===== src/rtl/swb_pkg.sv =====
// Shared definitions for the store write buffer.
//   swb_state_e : drain FSM state encoding (IDLE, REQ)
//   SWB_DEPTH, SWB_ADDR_W, SWB_DATA_W : default parameter values
package swb_pkg;

  localparam int SWB_DEPTH  = 4;
  localparam int SWB_ADDR_W = 10;
  localparam int SWB_DATA_W = 32;

  typedef enum logic {
    IDLE = 1'b0,
    REQ  = 1'b1
  } swb_state_e;

endpackage


===== src/rtl/swb_fifo.sv =====
// Entry storage and head/tail/count bookkeeping for the store write buffer.
// Ports:
//   clk, rst        : clock, asynchronous active-low reset
//   push_i          : write push_addr_i/push_data_i at the tail (caller guarantees not full)
//   pop_i           : retire the head entry (caller guarantees not empty)
//   head_ptr_o      : index of the oldest entry
//   count_o         : number of valid entries
//   ent_addr_o/ent_data_o : raw storage, indexed by pointer
module swb_fifo
  import swb_pkg::*;
#(
  parameter int DEPTH  = SWB_DEPTH,
  parameter int ADDR_W = SWB_ADDR_W,
  parameter int DATA_W = SWB_DATA_W,
  localparam int PTR_W = $clog2(DEPTH),
  localparam int CNT_W = $clog2(DEPTH) + 1
) (
  input  logic              clk,
  input  logic              rst,
  input  logic              push_i,
  input  logic              pop_i,
  input  logic [ADDR_W-1:0] push_addr_i,
  input  logic [DATA_W-1:0] push_data_i,
  output logic [PTR_W-1:0]  head_ptr_o,
  output logic [CNT_W-1:0]  count_o,
  output logic [ADDR_W-1:0] ent_addr_o [DEPTH],
  output logic [DATA_W-1:0] ent_data_o [DEPTH]
);

  logic [PTR_W-1:0]  head_q, head_d;
  logic [PTR_W-1:0]  tail_q, tail_d;
  logic [CNT_W-1:0]  count_q, count_d;
  logic [ADDR_W-1:0] addr_q [DEPTH];
  logic [DATA_W-1:0] data_q [DEPTH];

  // DEPTH is a power of two, so plain increment wraps DEPTH-1 -> 0.
  always_comb begin
    head_d  = pop_i  ? head_q + 1'b1 : head_q;
    tail_d  = push_i ? tail_q + 1'b1 : tail_q;
    count_d = count_q + {{(CNT_W-1){1'b0}}, push_i} - {{(CNT_W-1){1'b0}}, pop_i};
  end

  always_ff @(posedge clk or negedge rst) begin
    if (!rst) begin
      head_q  <= '0;
      tail_q  <= '0;
      count_q <= '0;
    end else begin
      head_q  <= head_d;
      tail_q  <= tail_d;
      count_q <= count_d;
    end
  end

  // Storage is not reset; validity is tracked solely by head/count.
  always_ff @(posedge clk) begin
    if (push_i) begin
      addr_q[tail_q] <= push_addr_i;
      data_q[tail_q] <= push_data_i;
    end
  end

  assign head_ptr_o = head_q;
  assign count_o    = count_q;
  assign ent_addr_o = addr_q;
  assign ent_data_o = data_q;

endmodule


===== src/rtl/store_write_buffer.sv =====
// In-order store write buffer between the core and the data memory.
// Stores are queued and drained one at a time through a req/ack handshake.
// Ports:
//   clk, rst                 : clock, asynchronous active-low reset
//   wr_en, wr_addr, wr_data  : core store; accepted when not full, dropped (ovf) when full
//   full, empty, count, ovf  : occupancy status, sticky overflow flag
//   rd_addr, rd_hit, rd_data : load forwarding lookup
//   mem_req, mem_addr, mem_wdata, mem_ack : drain handshake to data memory
// Build option: define SWB_FORWARD_EN to build the forwarding comparators;
// otherwise rd_hit/rd_data are tied to 0.
module store_write_buffer
  import swb_pkg::*;
#(
  parameter int DEPTH  = SWB_DEPTH,
  parameter int ADDR_W = SWB_ADDR_W,
  parameter int DATA_W = SWB_DATA_W
) (
  input  logic                     clk,
  input  logic                     rst,
  input  logic                     wr_en,
  input  logic [ADDR_W-1:0]        wr_addr,
  input  logic [DATA_W-1:0]        wr_data,
  output logic                     full,
  output logic                     empty,
  output logic [$clog2(DEPTH):0]   count,
  output logic                     ovf,
  input  logic [ADDR_W-1:0]        rd_addr,
  output logic                     rd_hit,
  output logic [DATA_W-1:0]        rd_data,
  output logic                     mem_req,
  output logic [ADDR_W-1:0]        mem_addr,
  output logic [DATA_W-1:0]        mem_wdata,
  input  logic                     mem_ack
);

  localparam int PTR_W = $clog2(DEPTH);
  localparam int CNT_W = $clog2(DEPTH) + 1;

  swb_state_e        state_q, state_d;
  logic              ovf_q, ovf_d;
  logic              push, pop;
  logic [PTR_W-1:0]  head_ptr;
  logic [CNT_W-1:0]  count_q;
  logic [ADDR_W-1:0] ent_addr [DEPTH];
  logic [DATA_W-1:0] ent_data [DEPTH];

  swb_fifo #(
    .DEPTH  (DEPTH),
    .ADDR_W (ADDR_W),
    .DATA_W (DATA_W)
  ) u_fifo (
    .clk         (clk),
    .rst         (rst),
    .push_i      (push),
    .pop_i       (pop),
    .push_addr_i (wr_addr),
    .push_data_i (wr_data),
    .head_ptr_o  (head_ptr),
    .count_o     (count_q),
    .ent_addr_o  (ent_addr),
    .ent_data_o  (ent_data)
  );

  assign full  = (count_q == CNT_W'(DEPTH));
  assign empty = (count_q == '0);
  assign count = count_q;

  // Acceptance looks only at the registered full flag, so a pop in the same
  // cycle never frees a slot for a store that arrives while full.
  assign push = wr_en && !full;
  assign pop  = (state_q == REQ) && mem_ack;

  always_comb begin
    state_d = state_q;
    ovf_d   = ovf_q || (wr_en && full);
    case (state_q)
      IDLE: if (count_q != '0) state_d = REQ;
      // Leave only when the last entry is popped with no store refilling it.
      REQ:  if (mem_ack && (count_q == CNT_W'(1)) && !push) state_d = IDLE;
      default: state_d = IDLE;
    endcase
  end

  always_ff @(posedge clk or negedge rst) begin
    if (!rst) begin
      state_q <= IDLE;
      ovf_q   <= 1'b0;
    end else begin
      state_q <= state_d;
      ovf_q   <= ovf_d;
    end
  end

  assign ovf       = ovf_q;
  assign mem_req   = (state_q == REQ);
  assign mem_addr  = mem_req ? ent_addr[head_ptr] : '0;
  assign mem_wdata = mem_req ? ent_data[head_ptr] : '0;

`ifdef SWB_FORWARD_EN
  // Scan oldest to youngest so the last match (youngest store) wins.
  always_comb begin
    logic [PTR_W-1:0] idx;
    rd_hit  = 1'b0;
    rd_data = '0;
    idx     = '0;
    for (int i = 0; i < DEPTH; i++) begin
      idx = head_ptr + PTR_W'(i);
      if ((CNT_W'(i) < count_q) && (ent_addr[idx] == rd_addr)) begin
        rd_hit  = 1'b1;
        rd_data = ent_data[idx];
      end
    end
  end
`else
  logic unused_rd_addr;
  assign unused_rd_addr = ^rd_addr;
  assign rd_hit  = 1'b0;
  assign rd_data = '0;
`endif

endmodule


===== config.mk =====
export PLATFORM = ihp-sg13g2
export DESIGN_NAME = store_write_buffer
export DESIGN_NICKNAME = d
export VERILOG_FILES = /design/src/rtl/swb_pkg.sv /design/src/rtl/swb_fifo.sv /design/src/rtl/store_write_buffer.sv
export SDC_FILE = /design/constraint.sdc
export NUM_CORES = 1
export LEC_CHECK = 0
export BUFFER_PORTS_ARGS = -buffer_cell sg13g2_buf_2
export CAP_MARGIN = 40
export CORE_MARGIN = 22
export CORE_UTILIZATION = 60
export CTS_BUF_LIST = sg13g2_buf_8
export CTS_CLUSTER_DIAMETER = 50
export DETAILED_ROUTE_END_ITERATION = 8
export PLACE_DENSITY = 0.86
export SLEW_MARGIN = 0
export SYNTH_ARGS = -nofsm -noshare
export SYNTH_HDL_FRONTEND = slang
export SYNTH_SLANG_ARGS = --single-unit

===== constraint.sdc =====
create_clock -name clk -period 2.9 [get_ports clk]
set_input_delay 0.725 -clock clk [delete_from_list [all_inputs] [get_ports clk]]
set_output_delay 0.725 -clock clk [all_outputs]
set_load 0.01 [all_outputs]

; ---- Word-level counts from Yosys, hierarchy flattened
; Index checks and enable logic that the tools add are counted.
[op_classes]
addsub = 4
n_lt_le_gt_ge = 3
eq_ne = 2
n_mux = 17
bitwise_logic = 3
n_reduce_logical = 11
[ops]
columns = operator, n
row1 = 128-bit bitwise mux, 1
row2 = 32-bit two-way mux, 4
row3 = 32-bit binary-select mux with 2-bit select, 1
row4 = 32-bit demux with 2-bit select, 1
row5 = 40-bit bitwise mux, 1
row6 = 10-bit two-way mux, 4
row7 = 10-bit binary-select mux with 2-bit select, 1
row8 = 10-bit demux with 2-bit select, 1
row9 = "3-bit greater-or-equal comparator, second input constant", 2
row10 = 1-bit logical AND, 6
row11 = 2-bit inverter with 3-bit output, 2
row12 = "2-bit by 1-bit adder with 2-bit output, second input constant", 2
row13 = 3-bit by 1-bit adder with 3-bit output, 1
row14 = "3-bit by 1-bit equality test with 1-bit output, second input constant", 1
row15 = "3-bit equality test, second input constant", 1
row16 = 3-bit logical NOT, 1
row17 = "3-bit by 1-bit < comparator with 1-bit output, second input constant", 1
row18 = 3-bit nonzero test, 1
row19 = 3-bit by 1-bit subtractor with 3-bit output, 1
row20 = 1-bit logical NOT, 2
row21 = 1-bit two-way mux, 2
row22 = 1-bit one-hot mux with 2 select lines, 1
row23 = 1-bit logical OR, 1
row24 = 1-bit inverter, 1
[totals]
register_bits = 177
inputBits = 56

; ---- Logic depth before layout (Yosys ltp)
; Gate-level depths: netlist (run 1).
[depth]
word_depth = 7
mapped_depth = 8
mapped_depth_nobuf = 4

; ---- By module
; Synthesis (run 1) repeated with hierarchy kept, for this count alone.
[hier_totals]
hier_cells = 531
hier_area_um2 = 15547.6
[modules_own_cells]
columns = module, n_inst, cells_per_inst, area_per_inst_um2, seq_area_each_um2
row1 = swb_fifo, 1, 387, 12755.2, 8573.0
row2 = store_write_buffer, 1, 144, 2792.4, 98.0

; ---- Least setup slack after synthesis (run 1)
; OpenSTA, ideal clock, no wires.
[synth_path]
path_kind = register -> output
startpoint = register u_fifo.head_q[0], in the netlist u_fifo.head_ptr_o[0]
endpoint = output port mem_addr[8]
arrival_time_ns = 0.981
required_ns = 2.175
slack_ns = 1.194
path_stages_with_launch = 5
n_path_buf = 2
path_cell_list = dfrbpq_1 > buf_1 > buf_2 > mux4_1 > and2_1
[synth_via]
elab_chain_len = 5
[synth_rtl]
columns = item, line_no
row1 = start: declaration, swb_fifo.sv:30  ; logic [PTR_W-1:0] head_q, head_d;
row2 = start signal: assignment, swb_fifo.sv:45  ; head_q <= '0;
row3 = start signal: assignment, swb_fifo.sv:49  ; head_q <= head_d;
row4 = 2-bit inverter with 3-bit output (implied by the code), store_write_buffer.sv:96  ; assign mem_addr = mem_req ? ent_addr[head_ptr] : '0;
row5 = 10-bit binary-select mux with 2-bit select, store_write_buffer.sv:96
row6 = 10-bit two-way mux (implied by the code) (2 in series), store_write_buffer.sv:96
row7 = 10-bit two-way mux, store_write_buffer.sv:96
row8 = end: declaration, store_write_buffer.sv:31  ; output logic [ADDR_W-1:0] mem_addr,
; Every way passes these cells. The select of a mux whose other input is x is not followed.

; ---- Worst setup path after layout (run 1)
[layout_path]
startpoint = register u_fifo.head_q[0], in the netlist u_fifo.head_ptr_o[0]
endpoint = output port mem_wdata[19]
[layout_via]
elab_chain_len = 5
[layout_rtl]
columns = item, line_no
row1 = 2-bit inverter with 3-bit output (implied by the code), store_write_buffer.sv:97  ; assign mem_wdata = mem_req ? ent_data[head_ptr] : '0;
row2 = 32-bit binary-select mux with 2-bit select, store_write_buffer.sv:97
row3 = 32-bit two-way mux (implied by the code) (2 in series), store_write_buffer.sv:97
row4 = 32-bit two-way mux, store_write_buffer.sv:97
row5 = end: declaration, store_write_buffer.sv:32  ; output logic [DATA_W-1:0] mem_wdata,
; Every way passes these cells. The select of a mux whose other input is x is not followed.

==> metrics.md, run 1 <==
| Metric | Value |
|---|---|
| # resized after CTS | 0 |
| WL final | ~26000 µm |
| Worst path required time | approximately 2.2 ns |
| Clock power frac | 18.2% |
| CP max stage cell | buf_2 |
| CTS H-tree depth | 5 |
| Fin Setup TNS | 0 ns |
| Tot GR Track Use | 8.65% |
| Die Wd | 202 µm |
| Pins over their fanout limit | 1 |
| CP delay by family, top | buffers and inverters |
| N_diodes | 0 |
| Initial antenna violation count | 0 |
| Ratio of cells with drive above 1 in the final layout | approximately 22% |
| Num CTS Buffers | 49 |
| Worst R2R Setup Slack | around 1.1 ns |
| Hold EP | ovf |
| FMAX | between 400 and 500 MHz |
| Post-layout instance area | about 18000 µm² |
| Initial Utilization | between 60% and 70% |
| Switching Share | 22.6% |
| CP arrival | between 1.5 and 2 ns |
| Status | complete, but fails checks |
| Period utilization | 81.1% |
| Wire per inst | 29.9 µm |
| Clock root buffer | buf_8 |
| Layout Skew | about 0.0056 ns |
| Psw | between 0.002 and 0.0025 W |
| Final setup fails | 0 |
| Antenna-violating nets left | 0 |
| Worst hold path type | reg -> reg |
| Die Y | ~200 µm |
| Internal | about 0.0084 W |
| Mean Syn Cell Area | approximately 28 µm² |
| Layout net count | between 900 and 1000 |
| Number of fill cells | ~960 |
| Clock transition at path regs | ~0.030 ns |
| Io pins | roughly 140 |
| Row count | 41 |
| Post-DP Area | 16900 µm² |
| Core Area | 24400 µm² |
| Syn Inst Count | 541 |
| Power density over the cells | around 600 nW/µm² |
| Starting DRC count in detailed routing | 209 |
| Max VDD drop | 0.00561 V |
| Tapcells | 0 |
| Warnings, synthesis | 1 |
| Final Hold Vio Count | 0 |
| Failing checks | fanout limit |
| Hold Path Origin | ovf |
| Clock latency on the worst-skew pair | between 0.3 and 0.4 ns |
| FF+latch count, synth | 177 |
| Global-route wire length before repair | between 40000 and 50000 µm |
| Drt first pass iters | 4 |
| Sequential Power Share | 50.1% |
| Worst setup SP type | register |
| Slew Limit Fails | 0 |
| RR Startpoint | u_fifo.count_o[0] |
| Crit Path Max Fanout | 8 |
| Pleak | about 530 nW |
| Postcts setup bufs | 0 |
| Setup ws final | ~0.55 ns |
| Most used cell, CP | buf_2 |
| Largest net degree at the start of global routing | 17 |
| WP buf/inv | 3 |
| Hold Buf Count CTS | 0 |
| FF+latch area | ~8700 µm² |
| Area Growth Syn to Fin | 21.4% |
| Worst setup path class | reg -> out |
| Port Buf Inserts | 94 |
| Slew @ Worst Pin | approximately 0.5 ns |
| Fin crit period | around 2.4 ns |
| Register area share after synthesis | between 50% and 60% |
| CTS tree | done |
| Dpl hpwl | 19800 µm |
| DR DRC count | 0 |
| CP cell instances | buf_1 > buf_2 > mux4_1 > and2_1 > buf_2 |
| Combinational power share | a little under a third |
| Placer's final routability congestion estimate | around 0.58 |
| GRT overflow | 0 |
| R2R depth | 6 |
| CTS Sinks | roughly 180 |
| RSZ-0062 raised after global routing | false |
| FF-to-FF End | u_fifo.ent_addr_o[11] |
| Final Util | between 70% and 80% |
| Area of the multi-input gates | between 5000 and 6000 µm² |
| Critical path capture point type | output port |
| Cell area after synthesis | around 15000 µm² |
| Worst Hold Path Cells | 1 |
| Vias | roughly 4800 |
| CP peak stage delay | ~0.29 ns |
| Vias per inst | around 5.5 |
| Clk buf depth | 3 |
| Max_slew headroom | about 80% |
| Max-cap violations | 0 |
| Vias in the first global route | ~5500 |
| Dpl ws | slightly above 0.7 ns |
| Die footprint | 40700 µm² |
| Synth unique cells | 26 |
flip-flops by register name, summed over array words and instances (netlist names):
signal,cells
u_fifo.ent_data_o,128
u_fifo.ent_addr_o,40
u_fifo.count_o,3
u_fifo.head_ptr_o,2
u_fifo.tail_q,2
mem_req,1
ovf,1
cells in the mapped netlist:
library cell  instances  area (µm²)
buf_1                45         327
nor2_2                1        10.9
inv_1                 4        21.8
a21o_1                1        12.7
a21oi_1               1        9.07
buf_8                11         259
nand4_1               2        21.8
tielo                 1        7.26
nand3_1               5        45.4
mux4_1               42        1600
and2_1               42         381
buf_4                 3        43.5
tiehi                 1        7.26
mux2_2               42         838
dfrbpq_1            177        8670
xnor2_1               5        72.6
or3_2                 2        29.0
nand2b_1              5        45.4
mux2_1              126        2290
nor2_1                1        7.26
or2_2                 1        10.9
nor3_1                3        27.2
buf_2                12         109
o21ai_1               5        45.4
nand2_1               2        14.5
or4_1                 1        14.5
final cells by class:
type,count,share of cell area [%]
Clock inverter,15,0.451
Timing Repair Buffer,147,6.88
Multi-Input combinational cell,287,30.2
Tie cell,201,8.06
Clock buffer,49,6.38
Sequential cell,177,47.9
Inverter,4,0.120
worst max path at each step:
stage | startpoint | endpoint | slack [ns] | cells after the start
global route | u_fifo.head_ptr_o[0] | mem_wdata[19] | 0.42 | 5
detailed placement | wr_en | u_fifo.ent_addr_o[13] | 0.73 | 6
CTS | u_fifo.head_ptr_o[0] | mem_wdata[19] | 0.49 | 5
floorplan | u_fifo.head_ptr_o[0] | mem_addr[8] | 1.19 | 4
global placement | wr_en | u_fifo.ent_addr_o[14] | 0.75 | 6
finish | u_fifo.head_ptr_o[0] | mem_wdata[19] | 0.55 | 5
power by group through the flow:
stage               Clock, W  Combinational, W  Sequential (W)
global placement           0           0.00338         0.00539
finish               0.00198           0.00343         0.00544
CTS                  0.00200           0.00349         0.00544
floorplan                  0           0.00262         0.00528
global route         0.00210           0.00370         0.00553
detailed placement         0           0.00345         0.00547
layer usage:
layer | global-route usage (%) | vias to the layer above | routed length (µm)
Metal5 | 0 | - | 0
Metal2 | 22.0 | 2216 | 14700
Metal3 | 13.5 | 46 | 11300
Metal4 | 0.0647 | 0 | 253
Metal1 | - | 2570 | -
metrics by stage:
step	hold WS (ns)	instances	power [W]
after global routing	0.300	880	0.0113
after global placement	0.273	816	0.00876
after floorplan	0.280	740	0.00790
after detailed placement	0.281	816	0.00892
final	0.291	880	0.0108
after CTS	0.288	880	0.0109
cells in the final DEF (no fill, tap or decap), drive strengths merged:
master  instances
a21o            1
a21oi           1
and2           42
buf           196
dfrbpq        177
inv            19
mux2          168
mux4           42
nand2           2
nand2b          5
nand3           5
nand4           2
nor2            2
nor3            3
o21ai           5
or2             1
or3             2
or4             1
tiehi         168
tielo          33
xnor2           5
cells by family (layout without fill, tap and decap cells):
family / Yosys count / in the layout / synth area share, %
muxes: 210 / 210 / 31.7
DFF: 177 / 177 / 58.1
buffers and inverters: 75 / 215 / 5.10
and+or+nand+nor: 65 / 65 / 4.07
AOI/OAI and AO/OA: 7 / 7 / 0.450
xor gates and xnor gates: 5 / 5 / 0.486
other: 2 / 201 / 0.0973
Power figures use the tool's default switching activity.
==> run 2: changes to the inputs <==
ABC_AREA = 1   (was unset)
CORE_UTILIZATION = 58   (was 60)
PLACE_DENSITY = 0.83   (was 0.86)
clock period = 2.4 ns   (was 2.9 ns; I/O delays follow)
==> metrics.md, run 2 <==
| Metric | Value |
|---|---|
| Routed length on Metal2 | 16400 µm (+12%) |
| Postcts setup bufs | 0 (unchanged) |
| Most used cell, CP | buf_1 |
| Psw | 0.00354 W (+44%) |
| Row count | 43 (+4.9%) |
| Vias in the first global route | 7160 (+29%) |
| Worst setup path class | reg -> out |
| Antenna-violating nets left | 0 (unchanged) |
| Worst path required time | 1.80 ns (-0.37 ns) |
| Max_slew headroom | 90.5% (+10 points) |
| Vias per inst | 5.24 (-4.6%) |
| Synth unique cells | 24 (-7.7%) |
| Drt first pass iters | 4 (unchanged) |
| FMAX | roughly 490 MHz |
| Clock power frac | 19.1% (+0.9 points) |
| Largest register FFs | 128 (unchanged) |
| CTS H-tree depth | 5 (unchanged) |
| Tot GR Track Use | 8.89% (+0.24 points) |
| CP peak stage delay | 0.25 ns (-0.04 ns) |
| CP arrival | 1.46 ns (-0.17 ns) |
| Initial antenna violation count | 0 (unchanged) |
| Register area share after synthesis | 55.3% (-2.8 points) |
| CP max stage cell | buf_1 |
| Warnings, synthesis | 1 (unchanged) |
| Layout Skew | 0.00824 ns (+0.00262 ns) |
| DR DRC count | 0 (unchanged) |
| Metal4 WL post-DR | 752 µm (+200%) |
| Most common cell after layout, fill and taps aside | o21ai_1 |
| Placer's final routability congestion estimate | 0.521 (-11%) |
| Routed wl Metal3 | 12100 µm (+6.4%) |
| Max-cap violations | 0 (unchanged) |
| Critical path capture point type | output port |
| Slew Limit Fails | 0 (unchanged) |
| CP cell instances | buf_1 > buf_1 > buf_1 > nand2b_1 > nand3_1 > a21oi_1 > buf_2 |
| Hold Buf Count CTS | 0 (unchanged) |
| Port Buf Inserts | 94 (unchanged) |
| Wire per inst | 21.5 µm (-28%) |
| Clock latency on the worst-skew pair | 0.31 ns (about the same) |
| Vias | 7121 (+47%) |
| Dpl hpwl | 22500 µm (+14%) |
| Synth area leader | dfrbpq_1 |
| Power density over the cells | 660 nW/µm² (+10%) |
| RR Startpoint | u_fifo.count_o[0] |
| Mean Syn Cell Area | 15.7 µm² (-43%) |
| Worst setup SP type | register |
| CP delay by family, top | buffers and inverters |
| Global-route wire length before repair | 45100 µm (+11%) |
| Largest cells by area after synthesis | dfrbpq_1 55%, o21ai_1 12%, nand2_1 8.2% |
| WP buf/inv | 4 (+1) |
| # resized after CTS | 0 (unchanged) |
| Pleak | 589 nW (+10%) |
| CTS tree | done |
| Cell area after synthesis | 15700 µm² (+5.0%) |
| Top FF cell, synth | dfrbpq_1 |
| Top-count cell post-synth | o21ai_1 |
| Fin Setup TNS | 0 ns (unchanged) |
| Pins over their fanout limit | 1 (unchanged) |
| Die Wd | 208 µm (+3.3%) |
| Die footprint | 43400 µm² (+6.7%) |
| Failing checks | fanout limit |
| Tapcells | 0 (unchanged) |
| WL final | 29200 µm (+11%) |
| Setup ws final | 0.339 ns (-0.209 ns) |
| Io pins | 138 (unchanged) |
| Hold Path Origin | ovf |
| Clk buf depth | 3 (unchanged) |
| Number of fill cells | 1297 (+35%) |
| Slew @ Worst Pin | 0.239 ns (-0.258 ns) |
| Clock root buffer | buf_8 |
| Worst R2R Setup Slack | 0.90 ns (-0.21 ns) |
| Dpl ws | 0.621 ns (-0.106 ns) |
| Share of the synthesized area in the top cell type | 55.3% (-2.8 points) |
| Starting DRC count in detailed routing | 301 (+44%) |
| Largest net degree at the start of global routing | 17 (unchanged) |
| Hold EP | ovf |
| GRT overflow | 0 (unchanged) |
| Worst Hold Path Cells | 1 (unchanged) |
| N_diodes | 0 (unchanged) |
| Initial Utilization | 58.7% (-2.4 points) |
| Final Hold Vio Count | 0 (unchanged) |
| Syn Inst Count | 999 (+85%) |
| RSZ-0062 raised after global routing | false |
| Clock transition at path regs | 0.03 ns (about the same) |
| Num CTS Buffers | 49 (unchanged) |
| Status | complete, but fails checks |
| Max VDD drop | 0.00897 V (+60%) |
| Hold Slack | 0.282 ns (-0.00851 ns) |
| Combinational power share | 30.4% (-1.2 points) |
| Sequential Power Share | 50.5% (+0.4 points) |
| CTS Sinks | 177 (unchanged) |
| Layout net count | 1403 (+52%) |
| Worst hold path type | reg -> reg |
| Fin crit period | slightly above 2 ns |
| Crit Path Max Fanout | 8 (unchanged) |
| Switching Share | 28.3% (+5.7 points) |
| Synth cell count leaders | 210 x o21ai_1, 178 x nand2_1, 177 x dfrbpq_1 |
| FF-to-FF End | u_fifo.ent_data_o[12] |
| Ratio of cells with drive above 1 in the final layout | 11.6% (-10 points) |
| R2R depth | 8 (+2) |
| FF+latch count, synth | 177 (unchanged) |
| Most frequent cells in the layout | 210 x o21ai_1, 178 x nand2_1, 177 x dfrbpq_1 |
| Internal | 0.00895 W (+6.6%) |
| Area Growth Syn to Fin | 20.8% |
| Final setup fails | 0 (unchanged) |
| Period utilization | about 86% |
| Core Area | 26700 µm² (+9.4%) |
| Die Y | 208 µm (+3.3%) |
[run 2: cell types whose count changed after synthesis, sizes merged, moves of 79 or more]
cell    change
a21oi      +83
inv        +89
mux2      -168
nand2     +181
nand2b     +79
o21ai     +205
[run 2: through the flow]
| step | instance area [µm²] | std cells | util [%] | power, W |
|---|---|---|---|---|
| floorplan | 17100 | 1198 | - | 0.00885 |
| global placement | 17700 | 1296 | 66.3 | 0.00994 |
| detailed placement | 17700 | 1296 | 66.3 | 0.0101 |
| CTS | 18900 | 1360 | 70.9 | 0.0126 |
| global route | 18900 | 1360 | 70.9 | 0.0132 |
| finish | 18900 | 1360 | 70.9 | 0.0125 |
[run 2: worst max-delay path by stage]
stage,endpoint,depth (start not counted),startpoint,slack [ns]
after detailed placement,u_fifo.ent_data_o[50],8,wr_en,0.62
final,mem_wdata[15],7,u_fifo.head_ptr_o[0],0.34
after floorplan,mem_addr[0],7,u_fifo.head_ptr_o[0],1.00
after global placement,u_fifo.ent_data_o[12],7,wr_en,0.65
after global routing,mem_wdata[15],7,u_fifo.head_ptr_o[0],0.18
after CTS,mem_wdata[15],7,u_fifo.head_ptr_o[0],0.30
[run 2: cell families after synthesis]
family / after synthesis / synth area share (%)
other: 2 / 0.0926
buffers and inverters: 195 / 10.1
AO/OA/AOI/OAI: 295 / 17.1
XOR/XNOR: 7 / 0.649
flip-flops: 177 / 55.3
AND/OR/NAND/NOR: 323 / 16.7
[run 2: layout make-up]
| cell class | instances | area, µm² | share of cell area [%] |
|---|---|---|---|
| Inverter | 93 | 508 | 2.69 |
| Clock buffer | 49 | 1160 | 6.11 |
| Clock inverter | 15 | 81.6 | 0.432 |
| Multi-Input combinational cell | 625 | 5400 | 28.5 |
| Sequential cell | 177 | 8670 | 45.8 |
| Tie cell | 201 | 1460 | 7.71 |
| Timing Repair Buffer | 200 | 1650 | 8.72 |
[run 2: power by group through the flow]
stage          logic (W)  registers (W)  clock network, W
6_report         0.00380        0.00630           0.00239
5_1_grt          0.00426        0.00640           0.00255
4_1_cts          0.00383        0.00631           0.00241
3_5_place_dp     0.00380        0.00634                 0
3_3_place_gp     0.00366        0.00629                 0
2_1_floorplan    0.00266        0.00619                 0
[run 2: layer usage]
metal,share of wire [%],track usage (%),vias up
Metal3,41,13.6,142
Metal1,-,-,3863
Metal2,56,22.9,3116
Metal4,2.6,0.135,0
Metal5,0,0,-
